$ cat src/rtl/conv_ctrl_if.sv
// Handshake and datapath-control bundle between the layer controller and conv_ctrl.
// Latency: none, wires only.
// Backpressure: none; req is a start pulse and ack is a completion pulse.
interface conv_ctrl_if #(
    parameter int LWIDTH = 10
);
    // layer controller -> sequencer
    logic              req;
    logic [LWIDTH-1:0] img_size;
    logic [LWIDTH-1:0] in_ch;
    logic [LWIDTH-1:0] out_ch;
    // sequencer -> layer controller
    logic              ack;
    logic              busy;
    // sequencer -> datapath (weight regs, line buffer, RAM addressing)
    logic              w_we;
    logic [4:0]        w_addr;
    logic              b_we;
    logic              pix_en;
    logic [LWIDTH-1:0] mem_ich;
    logic [LWIDTH-1:0] mem_och;
    // sequencer -> accumulator, aligned with the tree output
    logic              out_valid;
    logic              out_first;
    logic              out_last;
    logic [LWIDTH-1:0] out_row;
    logic [LWIDTH-1:0] out_col;

    modport master (
        output req, img_size, in_ch, out_ch,
        input  ack, busy, w_we, w_addr, b_we, pix_en, mem_ich, mem_och,
        input  out_valid, out_first, out_last, out_row, out_col
    );

    modport slave (
        input  req, img_size, in_ch, out_ch,
        output ack, busy, w_we, w_addr, b_we, pix_en, mem_ich, mem_och,
        output out_valid, out_first, out_last, out_row, out_col
    );
endinterface

$ cat src/rtl/conv_ctrl.sv
// Sequencer for the 25-tap conv tree: weight load, fmap stream and tag delay per (och, ich) pair.
// Latency: first w_we the cycle after req is taken; tags reach out_* TREE_LAT cycles after the window.
// Backpressure: none; req is ignored while busy. Optional bias load is enabled by CONV_CTRL_BIAS_EN.
module conv_ctrl #(
    parameter int LWIDTH   = 10,
    parameter int FSIZE    = 5,
    parameter int TREE_LAT = 5
) (
    input  logic        clk,
    input  logic        xrst,
    conv_ctrl_if.slave  bus
);

    localparam int NTAP    = FSIZE * FSIZE;
    localparam int CNT_MAX = (NTAP > TREE_LAT) ? NTAP : TREE_LAT;
    localparam int CW      = $clog2(CNT_MAX + 1);

    typedef enum logic [2:0] {
        S_IDLE,
        S_WEIGHT,
        S_STREAM,
        S_FLUSH,
`ifdef CONV_CTRL_BIAS_EN
        S_DONE,
        S_BIAS
`else
        S_DONE
`endif
    } state_t;

    typedef struct packed {
        logic              valid;
        logic              first;
        logic              last;
        logic [LWIDTH-1:0] row;
        logic [LWIDTH-1:0] col;
    } tag_t;

    state_t            state, state_nxt;
    logic [CW-1:0]     cnt;
    logic [LWIDTH-1:0] img_l, in_ch_l, out_ch_l;
    logic [LWIDTH-1:0] ich, och;
    logic [LWIDTH-1:0] in_row, in_col;
    logic              degenerate;
    logic              last_pix;
    logic              last_ich;
    logic              last_och;
    tag_t              tag_in;
    tag_t              dly [TREE_LAT];

    // Degenerate layers skip straight to DONE; decided on the live inputs at the accepting edge
    assign degenerate = (bus.img_size < LWIDTH'(FSIZE)) || (bus.in_ch == '0) || (bus.out_ch == '0);
    assign last_pix   = (in_row == img_l - LWIDTH'(1)) && (in_col == img_l - LWIDTH'(1));
    assign last_ich   = (ich == in_ch_l - LWIDTH'(1));
    assign last_och   = (och == out_ch_l - LWIDTH'(1));

    // State register
    always_ff @(posedge clk or negedge xrst) begin
        if (!xrst) state <= S_IDLE;
        else       state <= state_nxt;
    end

    // Next-state decision
    always_comb begin
        state_nxt = state;
        case (state)
            S_IDLE:   if (bus.req) state_nxt = degenerate ? S_DONE : S_WEIGHT;
            S_WEIGHT: if (cnt == CW'(NTAP - 1)) begin
`ifdef CONV_CTRL_BIAS_EN
                          state_nxt = (ich == '0) ? S_BIAS : S_STREAM;
`else
                          state_nxt = S_STREAM;
`endif
                      end
`ifdef CONV_CTRL_BIAS_EN
            S_BIAS:   state_nxt = S_STREAM;
`endif
            S_STREAM: if (last_pix) state_nxt = last_ich ? S_FLUSH : S_WEIGHT;
            S_FLUSH:  if (cnt == CW'(TREE_LAT - 1)) state_nxt = last_och ? S_DONE : S_WEIGHT;
            S_DONE:   state_nxt = S_IDLE;
            default:  state_nxt = S_IDLE;
        endcase
    end

    // Size latches, tap/flush counter, pixel position and channel indices
    always_ff @(posedge clk or negedge xrst) begin
        if (!xrst) begin
            img_l    <= '0;
            in_ch_l  <= '0;
            out_ch_l <= '0;
            cnt      <= '0;
            in_row   <= '0;
            in_col   <= '0;
            ich      <= '0;
            och      <= '0;
        end else begin
            case (state)
                S_IDLE: if (bus.req) begin
                    img_l    <= bus.img_size;
                    in_ch_l  <= bus.in_ch;
                    out_ch_l <= bus.out_ch;
                    cnt      <= '0;
                    in_row   <= '0;
                    in_col   <= '0;
                    ich      <= '0;
                    och      <= '0;
                end
                S_WEIGHT: cnt <= (cnt == CW'(NTAP - 1)) ? '0 : cnt + CW'(1);
                S_STREAM: begin
                    if (last_pix) begin
                        in_row <= '0;
                        in_col <= '0;
                        if (!last_ich) ich <= ich + LWIDTH'(1);
                    end else if (in_col == img_l - LWIDTH'(1)) begin
                        in_col <= '0;
                        in_row <= in_row + LWIDTH'(1);
                    end else begin
                        in_col <= in_col + LWIDTH'(1);
                    end
                end
                S_FLUSH: begin
                    if (cnt == CW'(TREE_LAT - 1)) begin
                        cnt <= '0;
                        if (!last_och) begin
                            och <= och + LWIDTH'(1);
                            ich <= '0;
                        end
                    end else begin
                        cnt <= cnt + CW'(1);
                    end
                end
                S_DONE: begin
                    ich <= '0;
                    och <= '0;
                end
                default: ;
            endcase
        end
    end

    // Window tag for the pixel currently entering the tree; zero outside STREAM
    always_comb begin
        tag_in = '0;
        if (state == S_STREAM && in_row >= LWIDTH'(FSIZE - 1) && in_col >= LWIDTH'(FSIZE - 1)) begin
            tag_in.valid = 1'b1;
            tag_in.first = (ich == '0);
            tag_in.last  = last_ich;
            tag_in.row   = in_row - LWIDTH'(FSIZE - 1);
            tag_in.col   = in_col - LWIDTH'(FSIZE - 1);
        end
    end

    // Tag delay line matching the tree pipeline; shifts every cycle so tags drain during WEIGHT
    always_ff @(posedge clk or negedge xrst) begin
        if (!xrst) begin
            for (int k = 0; k < TREE_LAT; k++) dly[k] <= '0;
        end else begin
            dly[0] <= tag_in;
            for (int k = 1; k < TREE_LAT; k++) dly[k] <= dly[k-1];
        end
    end

    // Moore outputs decoded from state and counters
    always_comb begin
        bus.busy      = (state != S_IDLE);
        bus.ack       = (state == S_DONE);
        bus.w_we      = (state == S_WEIGHT);
        bus.w_addr    = (state == S_WEIGHT) ? 5'(cnt) : 5'd0;
        bus.pix_en    = (state == S_STREAM);
`ifdef CONV_CTRL_BIAS_EN
        bus.b_we      = (state == S_BIAS);
`else
        bus.b_we      = 1'b0;
`endif
        bus.mem_ich   = ich;
        bus.mem_och   = och;
        bus.out_valid = dly[TREE_LAT-1].valid;
        bus.out_first = dly[TREE_LAT-1].first;
        bus.out_last  = dly[TREE_LAT-1].last;
        bus.out_row   = dly[TREE_LAT-1].row;
        bus.out_col   = dly[TREE_LAT-1].col;
    end

endmodule

$ cat src/flat_wrapper.sv
// flat-port wrapper written by rule: the top's interface ports become plain ports
module conv_ctrl_flat 
#(
    parameter int LWIDTH   = 10,
    parameter int FSIZE    = 5,
    parameter int TREE_LAT = 5
)
  (clk, xrst, bus_req, bus_img_size, bus_in_ch, bus_out_ch, bus_ack, bus_busy, bus_w_we, bus_w_addr, bus_b_we, bus_pix_en, bus_mem_ich, bus_mem_och, bus_out_valid, bus_out_first, bus_out_last, bus_out_row, bus_out_col);
  conv_ctrl_if #(.LWIDTH(LWIDTH)) bus_i ();
  input  logic clk;
  input  logic xrst;
  input wire logic [$bits(bus_i.req)-1:0] bus_req;
  input wire logic [$bits(bus_i.img_size)-1:0] bus_img_size;
  input wire logic [$bits(bus_i.in_ch)-1:0] bus_in_ch;
  input wire logic [$bits(bus_i.out_ch)-1:0] bus_out_ch;
  output wire logic [$bits(bus_i.ack)-1:0] bus_ack;
  output wire logic [$bits(bus_i.busy)-1:0] bus_busy;
  output wire logic [$bits(bus_i.w_we)-1:0] bus_w_we;
  output wire logic [$bits(bus_i.w_addr)-1:0] bus_w_addr;
  output wire logic [$bits(bus_i.b_we)-1:0] bus_b_we;
  output wire logic [$bits(bus_i.pix_en)-1:0] bus_pix_en;
  output wire logic [$bits(bus_i.mem_ich)-1:0] bus_mem_ich;
  output wire logic [$bits(bus_i.mem_och)-1:0] bus_mem_och;
  output wire logic [$bits(bus_i.out_valid)-1:0] bus_out_valid;
  output wire logic [$bits(bus_i.out_first)-1:0] bus_out_first;
  output wire logic [$bits(bus_i.out_last)-1:0] bus_out_last;
  output wire logic [$bits(bus_i.out_row)-1:0] bus_out_row;
  output wire logic [$bits(bus_i.out_col)-1:0] bus_out_col;
  assign bus_i.req = bus_req;
  assign bus_i.img_size = bus_img_size;
  assign bus_i.in_ch = bus_in_ch;
  assign bus_i.out_ch = bus_out_ch;
  assign bus_ack = bus_i.ack;
  assign bus_busy = bus_i.busy;
  assign bus_w_we = bus_i.w_we;
  assign bus_w_addr = bus_i.w_addr;
  assign bus_b_we = bus_i.b_we;
  assign bus_pix_en = bus_i.pix_en;
  assign bus_mem_ich = bus_i.mem_ich;
  assign bus_mem_och = bus_i.mem_och;
  assign bus_out_valid = bus_i.out_valid;
  assign bus_out_first = bus_i.out_first;
  assign bus_out_last = bus_i.out_last;
  assign bus_out_row = bus_i.out_row;
  assign bus_out_col = bus_i.out_col;
  conv_ctrl #(.LWIDTH(LWIDTH), .FSIZE(FSIZE), .TREE_LAT(TREE_LAT)) u_core (.clk(clk), .xrst(xrst), .bus(bus_i));
endmodule
$ cat config.mk
export PLATFORM = ihp-sg13g2
export DESIGN_NAME = conv_ctrl_flat
export DESIGN_NICKNAME = d
export VERILOG_FILES = /design/src/rtl/conv_ctrl_if.sv /design/src/rtl/conv_ctrl.sv /design/src/flat_wrapper.sv
export SDC_FILE = /design/constraint.sdc
export NUM_CORES = 1
export LEC_CHECK = 0
export ABC_CLOCK_PERIOD_IN_PS = 2200
export BUFFER_PORTS_ARGS = -buffer_cell sg13g2_buf_2
export CAP_MARGIN = 5
export CORE_MARGIN = 22
export CORE_UTILIZATION = 59
export CTS_CLUSTER_DIAMETER = 120
export DETAILED_ROUTE_END_ITERATION = 10
export MAX_ROUTING_LAYER = Metal4
export PLACE_DENSITY_LB_ADDON = 0.3
export SYNTH_ARGS = -nofsm -noshare
export SYNTH_HDL_FRONTEND = slang
export SYNTH_SLANG_ARGS = --single-unit
$ cat constraint.sdc
create_clock -name clk -period 2.2 [get_ports clk]
set_clock_uncertainty 0.1 [all_clocks]
set_input_delay 0.33 -clock clk [delete_from_list [all_inputs] [get_ports clk]]
set_output_delay 0.33 -clock clk [all_outputs]
set_load 0.005 [all_outputs]
==> results of run 1 <==
-- through the flow --
stage	instance area [µm²]	total power, mW	util	hold WS (ns)
after floorplan	16040	7.861	-	0.08358
after global placement	16570	8.238	0.6191	0.08372
after detailed placement	16570	8.377	0.6191	0.08422
after CTS	18080	11.58	0.6755	0.03765
after global routing	18100	12.06	0.6762	0.01179
final	18100	11.57	0.6762	0.05772
-- power by group through the flow --
stage | sequential [mW] | combinational [mW] | clock (mW)
floorplan | 5.72 | 2.14 | 0
global placement | 5.97 | 2.27 | 0
detailed placement | 6.00 | 2.38 | 0
CTS | 5.96 | 2.40 | 3.22
global route | 6.03 | 2.68 | 3.35
finish | 5.97 | 2.43 | 3.17
-- registers in the layout (all words and copies together), names as in the netlist --
| signal | count |
|---|---|
| u_core.bus.mem_ich | 10 |
| u_core.bus.mem_och | 10 |
| u_core.bus.out_col | 10 |
| u_core.bus.out_first | 1 |
| u_core.bus.out_last | 1 |
| u_core.bus.out_row | 10 |
| u_core.bus.out_valid | 1 |
| u_core.cnt | 5 |
| u_core.dly | 92 |
| u_core.img_l | 10 |
| u_core.in_ch_l | 10 |
| u_core.in_col | 10 |
| u_core.in_row | 10 |
| u_core.out_ch_l | 10 |
| u_core.state | 3 |
-- per-layer routing --
layer | vias up | routed length (µm) | GRT usage
Metal1 | 3278 | - | -
Metal2 | 2926 | 14130 | 0.2044
Metal3 | 206 | 11090 | 0.1206
Metal4 | 0 | 1125 | 0.004488
Metal5 | - | 0 | -
-- worst register-to-register path, stage by stage (launching register included) --
cell,delay [ns]
dfrbpq_1,0.25
nor4_2,0.23
xnor2_1,0.18
a221oi_1,0.10
or4_1,0.23
nor4_2,0.17
and4_1,0.31
buf_1,0.14
a21oi_1,0.09
a21oi_1,0.10
-- kinds of logic (layout without fill, tap and decap cells) --
| family | Yosys count | count (layout) |
|---|---|---|
| flops | 193 | 193 |
| simple gates | 299 | 299 |
| mux | 40 | 40 |
| xor+xnor | 33 | 33 |
| buf+inv | 126 | 251 |
| compound gates | 153 | 153 |
| other cells | 1 | 1 |
-- timing repair --
item | 4_1_cts | 5_1_grt
hold buffers | 0 | 0
setup buffers | 0 | 1
endpoints found under the setup margin | 0 | 8
resized for setup | 0 | 2
-- cell usage in the layout (no fill, tap or decap), types with 10 or more instances in the layout --
| master | synthesis | routed |
|---|---|---|
| nor2_1 | 57 | 57 |
| xor2_1 | 12 | 12 |
| nand2_1 | 46 | 46 |
| nor3_1 | 31 | 31 |
| nor2b_1 | 22 | 22 |
| nand4_1 | 12 | 12 |
| o21ai_1 | 71 | 71 |
| a21o_1 | 15 | 15 |
| buf_1 | 57 | 62 |
| dfrbpq_1 | 193 | 193 |
| buf_16 | 0 | 16 |
| nand2b_1 | 13 | 13 |
| mux2_1 | 37 | 37 |
| buf_2 | 7 | 91 |
| nand3_1 | 16 | 16 |
| a221oi_1 | 10 | 10 |
| inv_1 | 45 | 46 |
| buf_8 | 8 | 34 |
| a21oi_1 | 41 | 41 |
| nor4_1 | 19 | 18 |
| xnor2_1 | 21 | 21 |
| and2_1 | 33 | 33 |
| a22oi_1 | 15 | 15 |
-- worst min-delay path by stage --
stage / from / endpoint / depth (start not counted)
global placement: u_core.dly[83] / u_core.dly[60] / 0
finish: bus_img_size[1] / u_core.img_l[1] / 2
CTS: bus_img_size[1] / u_core.img_l[1] / 2
floorplan: u_core.dly[23] / u_core.bus.out_col[0] / 0
global route: bus_img_size[3] / u_core.img_l[3] / 2
detailed placement: u_core.dly[35] / u_core.bus.out_row[2] / 0
-- cell type report --
cell class                 instances  area (µm²)  area share
multi-input combinational        525        5559      0.3072
sequential                       193        9455      0.5225
inverter                          46       252.2     0.01394
clock buffer                      49        1504     0.08312
timing repair buffer             155        1314     0.07259
clock inverter                     1       5.443   0.0003008
tie                                1       7.258   0.0004010
==> qor.yml, run 1 <==
floorplan:
  rows: 43
  die-area_mm2: 0.04364
  core_mm2: 0.02676
  die_y_um: 208.9
  pin_count: 86
  die_w_um: 208.9
  tap_cells: 0
  initial_core_util: 0.5996
setup_path:
  path_depth: 9
  critPathSlowestCell: "and4_1"
  cp.required_ns: 2.33
  crit_path_max_fanout: 8
  rr_endpoint: "u_core.bus.mem_ich[4]"
  startpoint: "u_core.img_l[2]"
  r2r_slack_ns: 0.16
  rr_worst_depth: 9
  arrival_ns: 2.17
  crit_family: "simple AND/OR/NAND/NOR gates"
  startpoint_type: "flip-flop"
  crit_chain: "nor4_2, xnor2_1, a221oi_1, or4_1, nor4_2, and4_1, buf_1, a21oi_1, a21oi_1"
  crit_path_end: "u_core.bus.mem_ich[4]"
  rr_startpoint: "u_core.img_l[2]"
  crit_path_end_kind: "flip-flop"
  worstSetupPathType: "reg -> reg"
  cpPeakStageDelay_ns: 0.31
  critPathBufInv: 1
yosys:
  synth_comb_area_leader: "simple AND/OR/NAND/NOR gates"
  synth-compound-area-share: 0.09530
  synth-simple-area-share: 0.1739
  ys_types: 40
  synth_ff_type: "dfrbpq_1"
  syn-num-nets: 878
  syn_inst: 845
  synth_common_cells: "dfrbpq_1 (193), o21ai_1 (71), buf_1 (57), nor2_1 (57), nand2_1 (46)"
  synth.top_cell.area_share: 0.5893
  synthesis.area_mm2: 0.01604
  ys_ff_latch: 193
  ys_seq_area_frac: 0.5893
  synth.area.mux_share: 0.04671
  synth_xor_area_frac: 0.02986
  yosysMostFrequentCell: "dfrbpq_1"
  avgSynthCellArea_um2: 18.99
  yosys.area.top_type: "dfrbpq_1"
  yosysWarnings: 1
  synthTopCellsByArea: "dfrbpq_1 (59%), mux2_1 (4.2%), o21ai_1 (4.0%), buf_1 (2.6%), nor2_1 (2.6%)"
sta:
  drv_slew: 0
  post-route-min-period_ns: 2.040
  hold_viol: 0
  fin_crit_sh: 0.9274
  setup_viol: 0
  rsz0062_at_grt: "no"
  fmax_mhz: 490.1
  fin_ws_ns: 0.1597
  tns_ns: 0
  slew_headroom: 0.8722
  drv_fanout: 1
  tightest_slew_ns: 0.3205
pwr:
  peakVddDrop_mv: 9.234
  p_leak_nw: 673.1
  clock_power_share: 0.274
  power_frac_seq: 0.516
  pwr-share-comb: 0.210
  internal_power_mw: 8.769
  p_sw_frac: 0.2417
  powerDensity_mw_per_mm2: 639.1
  p_switching_mw: 2.795
route:
  vias: 6410
  dr.pass1.iters: 4
  ant_nets: 0
  viasPerCell: 6.608
  initialDrtViolationCount: 347
  route.detailed.drc: 0
  routedWlPerCell_um: 27.16
  routed_wl_um: 26350
run_status:
  violations: "max-fanout violations"
  status: "finished, violations left"
cts:
  root_buffer: "buf_8"
  htree_levels: 5
  cts.sinks: 193
  clk_pin_slew_ns: 0.03
  worstSkewPairLatency_ns: 0.37
  cts_tree: "done"
  cts_buffer_depth: 3
  cts_buffers: 49
placement:
  post-place-ws_ns: 0.05152
  portBuffers: 84
  place_congestion: 0.6870
  dp_hpwl_um: 19740
  post-place-cells: 919
final_layout:
  fillers: 1176
  area_growth_pct: 12.79
  fin_cells: 970
  num-nets-final: 1004
  drive_above_1_share: 0.1639
  antenna_cells: 0
global_routing:
  grt_usage: 0.1107
  overflow: 0
  grt_pass1_vias: 6429
  antenna_found_initial: 0
  grt_max_degree: 17
  grt_pass1_wl_um: 42130
run:
  maxCapViolations: 0
min_path:
  hold_class: "in -> reg"
Note: power is estimated with default switching activity, not from simulation.
==> inputs of run 2 (changes only) <==
--- a/config.mk
+++ b/config.mk
@@ -8,6 +8,7 @@
 export ABC_CLOCK_PERIOD_IN_PS = 2200
 export BUFFER_PORTS_ARGS = -buffer_cell sg13g2_buf_2
 export CAP_MARGIN = 5
+export CORE_ASPECT_RATIO = 0.6
 export CORE_MARGIN = 22
 export CORE_UTILIZATION = 59
 export CTS_CLUSTER_DIAMETER = 120
==> qor.yml, run 2 (synthesis gave the netlist of run 1 again) <==
run:
  maxCapViolations: 0
route:
  vias: 6500
  routedWlPerCell_um: 29.11
  initialDrtViolationCount: 472
  dr.pass1.iters: 4
  viasPerCell: 6.674
  routed_wl_um: 28350
  ant_nets: 0
  route.detailed.drc: 0
final_layout:
  drive_above_1_share: 0.1612
  regMostFlops: "u_core.dly"
  final_area_mm2: 0.01814
  final_common_cell: "dfrbpq_1"
  largest_reg_flops: 92
  antenna_cells: 0
  num-nets-final: 1008
  area_growth_pct: 13.04
  fin_util: 0.6838
  fillers: 1163
  layout_common_cells: "dfrbpq_1 (193), buf_2 (88), o21ai_1 (71)"
setup_path:
  startpoint: "u_core.img_l[4]"
  rr_worst_depth: 9
  arrival_ns: 2.25
  cp.required_ns: 2.35
  worstSetupPathType: "reg -> reg"
  crit_path_end: "u_core.in_col[8]"
  crit_path_max_fanout: 8
  rr_endpoint: "u_core.in_col[8]"
  rr_startpoint: "u_core.img_l[4]"
  crit_path_end_kind: "flip-flop"
  startpoint_type: "flip-flop"
  r2r_slack_ns: 0.1
global_routing:
  grt_usage: 0.1206
  grt_max_degree: 17
  overflow: 0
  grt_pass1_wl_um: 44880
  grt_pass1_vias: 6628
  antenna_found_initial: 0
cts:
  cts_buffer_depth: 3
  cts.sinks: 193
  root_buffer: "buf_8"
  cts_tree: "done"
  worstSkewPairLatency_ns: 0.38
  cts_buffers: 49
  clk_pin_slew_ns: 0.03
  htree_levels: 5
pwr:
  power_mw: 11.72
  peakVddDrop_mv: 10.99
  p_leak_nw: 654.7
  powerDensity_mw_per_mm2: 646.0
run_status:
  status: "finished, violations left"
  violations: "max-fanout violations"
sta:
  drv_slew: 0
  fin_crit_sh: 0.9568
  fin_ws_ns: 0.09503
  slew_headroom: 0.8695
  post-route-min-period_ns: 2.105
  setup_viol: 0
  tns_ns: 0
  tightest_slew_ns: 0.3273
  rsz0062_at_grt: "no"
  hold_viol: 0
  fmax_mhz: 475.1
  drv_fanout: 1
placement:
  dp_hpwl_um: 21330
  portBuffers: 84
  post-place-ws_ns: 0.03833
  placed_area_mm2: 0.01659
  place_congestion: 0.6477
floorplan:
  core_mm2: 0.02652
  pin_count: 86
  die_y_um: 171.7
  die-area_mm2: 0.04412
  die_w_um: 256.9
  initial_core_util: 0.6049
  tap_cells: 0
  rows: 33
min_path:
  hold_class: "in -> reg"
## run 2: changes by cell type in the layout (fill, tap and decap cells not counted)
| cell | delta |
|---|---|
| buf_4 | -1 |
| buf_8 | +1 |
| buf_1 | +7 |
| nor3_1 | -1 |
| nor3_2 | +1 |
| buf_2 | -3 |
## run 2: per-stage QoR
| step | instances | hold WS [ns] |
|---|---|---|
| after floorplan | 845 | 0.08358 |
| after global placement | 922 | 0.08373 |
| after detailed placement | 922 | 0.08422 |
| after CTS | 972 | 0.04050 |
| after global routing | 974 | 0.04073 |
| final | 974 | 0.06135 |
## run 2: worst min path at each step
stage | cells after the start | from | to | slack (ns)
after floorplan | 0 | u_core.dly[23] | u_core.bus.out_col[0] | 0.08
after CTS | 2 | bus_in_ch[3] | u_core.in_ch_l[3] | 0.04
final | 2 | bus_in_ch[0] | u_core.in_ch_l[0] | 0.06
after global routing | 2 | bus_img_size[1] | u_core.img_l[1] | 0.04
after global placement | 0 | u_core.dly[105] | u_core.dly[82] | 0.08
after detailed placement | 0 | u_core.dly[31] | u_core.bus.out_col[8] | 0.08
## run 2: worst max-delay path, cell delays in order, from the launching register on
cell	delay [ns]
dfrbpq_1	0.25
or4_1	0.29
nor3_1	0.20
a221oi_1	0.14
nor3_1	0.18
nand4_1	0.25
nand2_2	0.18
buf_2	0.18
o21ai_1	0.09
mux2_1	0.12
## run 2: report_power, final
group          internal [mW]  switching (mW)  total (mW)
clock                   2.16            1.04        3.20
sequential              5.51           0.483        5.99
combinational           1.11            1.41        2.52
## run 2: routing by layer
metal	wire length, µm	GRT usage	up-vias
Metal5	0	-	-
Metal4	1281	0.003056	0
Metal3	13000	0.1417	239
Metal2	14070	0.2106	2974
Metal1	-	-	3287
## run 2: repair_timing
| action | in CTS | in global routing |
|---|---|---|
| gates resized for setup | 0 | 4 |
| endpoints found under the setup margin | 0 | 14 |
| hold buffers | 0 | 0 |
| setup buffers | 0 | 2 |
## run 2: cell type report
class                   instances  area (µm²)  area share
multi-input cells             525        5567      0.3069
flip-flops and latches        193        9455      0.5213
clock buffers                  49        1504     0.08293
inverters                      46       252.2     0.01391
clock inverters                 1       5.443   0.0003001
repair buffers                159        1346     0.07423
tie cells                       1       7.258   0.0004002
==> inputs of run 3 (changes only) <==
--- a/config.mk
+++ b/config.mk
@@ -10,8 +10,7 @@
 export CAP_MARGIN = 5
 export CORE_ASPECT_RATIO = 0.6
 export CORE_MARGIN = 22
-export CORE_UTILIZATION = 59
-export CTS_CLUSTER_DIAMETER = 120
+export CORE_UTILIZATION = 39
 export DETAILED_ROUTE_END_ITERATION = 10
 export MAX_ROUTING_LAYER = Metal4
 export PLACE_DENSITY_LB_ADDON = 0.3
==> qor.yml, run 3 (synthesis gave the netlist of run 1 again) <==
run_status:
  status: "finished, violations left"
  violations: "max-fanout violations"
cts:
  worstSkewPairLatency_ns: 0.37
  cts_buffer_depth: 3
  root_buffer: "buf_8"
  cts_tree: "done"
  cts_buffers: 49
  cts.sinks: 193
  hold_buffers: 0
  clk_pin_slew_ns: 0.03
  htree_levels: 5
pwr:
  p_leak_nw: 1513
  peakVddDrop_mv: 6.449
  powerDensity_mw_per_mm2: 642.5
sta:
  hold_viol: 0
  drv_fanout: 1
  post-route-min-period_ns: 2.061
  slew_headroom: 0.8746
  setup_viol: 0
  tightest_slew_ns: 0.3145
  tns_ns: 0
  rsz0062_at_grt: "no"
  fmax_mhz: 485.1
  fin_crit_sh: 0.9370
  drv_slew: 0
min_path:
  hold_class: "in -> reg"
  min_to: "u_core.out_ch_l[0]"
  worstHoldStart: "bus_out_ch[0]"
  min_path_cells: 2
final_layout:
  area_growth_pct: 13.16
  final_area_mm2: 0.01816
  fillers: 2346
  antenna_cells: 0
  layout_common_cells: "dfrbpq_1 (193), buf_2 (93), o21ai_1 (71)"
  num-nets-final: 1011
  regMostFlops: "u_core.dly"
  largest_reg_flops: 92
  drive_above_1_share: 0.1648
  final_common_cell: "dfrbpq_1"
route:
  ant_nets: 0
  dr.pass1.iters: 4
  initialDrtViolationCount: 308
  routedWlPerCell_um: 28.50
  dr_wl_metal4_um: 289
  route.detailed.drc: 0
  routed_wl_um: 27850
  vias: 6200
  route.metal3.wl_um: 14910
  metal2_length_um: 12650
  viasPerCell: 6.346
floorplan:
  die_y_um: 201.1
  pin_count: 86
  tap_cells: 0
  die_w_um: 305.9
  initial_core_util: 0.3957
  die-area_mm2: 0.06151
  core_mm2: 0.04054
  rows: 41
setup_path:
  critPathBufInv: 3
  crit_path_max_fanout: 6
  critPathSlowestCell: "nor4_1"
  startpoint_type: "flip-flop"
  crit_chain: "buf_1, nor4_1, a21oi_1, a22oi_1, nand4_1, nor4_2, buf_2, a21oi_2, a21oi_1, buf_1, a22oi_1"
  rr_worst_depth: 11
  arrival_ns: 2.20
  r2r_slack_ns: 0.14
  worstSetupPathType: "reg -> reg"
  rr_startpoint: "u_core.img_l[3]"
  cpPeakStageDelay_ns: 0.25
  rr_endpoint: "u_core.bus.mem_ich[7]"
  crit_path_end_kind: "flip-flop"
  crit_family: "simple AND/OR/NAND/NOR gates"
  cp.required_ns: 2.34
placement:
  placed_area_mm2: 0.01663
  place_congestion: 0.6370
  portBuffers: 84
  dp_hpwl_um: 21140
global_routing:
  antenna_found_initial: 0
  grt_max_degree: 17
  overflow: 0
  grt_usage: 0.08367
  grt_pass1_wl_um: 42960
  grt_pass1_vias: 6529
run:
  maxCapViolations: 0
## run 3: where the power goes
group / internal (mW) / switching, mW / total [mW]
clock: 2.16 / 1.06 / 3.22
combinational: 1.11 / 1.34 / 2.45
sequential: 5.51 / 0.482 / 5.99
## run 3: cell type report
cell class,instances,area (µm²),share of cell area
Sequential cell,193,9455,0.5207
Tie cell,1,7.258,0.0003997
Inverter,46,252.2,0.01389
Clock inverter,1,5.443,0.0002998
Timing Repair Buffer,162,1384,0.07625
Clock buffer,49,1504,0.08284
Multi-Input combinational cell,525,5548,0.3056
## run 3: worst max path at each step
stage                    start               endpoint  slack (ns)  depth (start not counted)
2_1_floorplan  u_core.img_l[0]  u_core.bus.mem_ich[3]        0.42                         10
3_3_place_gp   u_core.img_l[2]  u_core.bus.mem_ich[3]        0.17                          9
3_5_place_dp   u_core.img_l[2]  u_core.bus.mem_ich[3]        0.05                          9
4_1_cts        u_core.img_l[2]  u_core.bus.mem_ich[3]        0.03                          9
5_1_grt        u_core.img_l[3]  u_core.bus.mem_ich[4]        0.04                         11
6_report       u_core.img_l[3]  u_core.bus.mem_ich[7]        0.14                         11
## run 3: per-layer routing
layer / vias up / global-route usage / share of wire
Metal1: 3286 / - / -
Metal5: - / - / 0
Metal4: 0 / 0.0005026 / 0.010
Metal2: 2831 / 0.1221 / 0.45
Metal3: 83 / 0.1179 / 0.54
## run 3: timing repair
item	CTS	global route
setup endpoints to repair	0	9
resized for setup	0	1
setup buffers	0	2
hold endpoints to repair	0	0
## run 3: worst register-to-register path, stage delays in order, from the launching register on
cell      delay, ns
dfrbpq_1       0.21
buf_1          0.14
nor4_1         0.25
a21oi_1        0.12
a22oi_1        0.11
nand4_1        0.16
nor4_2         0.19
buf_2          0.13
a21oi_2        0.13
a21oi_1        0.13
buf_1          0.18
a22oi_1        0.08
## run 3: through the flow
step | utilization | hold WS (ns) | std cells | power [mW] | setup slack, ns
2_1_floorplan | - | 0.08358 | 845 | 7.861 | 0.4194
3_3_place_gp | 0.4102 | 0.08437 | 925 | 8.404 | 0.1654
3_5_place_dp | 0.4102 | 0.08422 | 925 | 8.445 | 0.05284
4_1_cts | 0.4474 | 0.03471 | 975 | 11.70 | 0.02973
5_1_grt | 0.4478 | 0.03269 | 977 | 12.17 | 0.03939
6_report | 0.4478 | 0.06085 | 977 | 11.67 | 0.1387
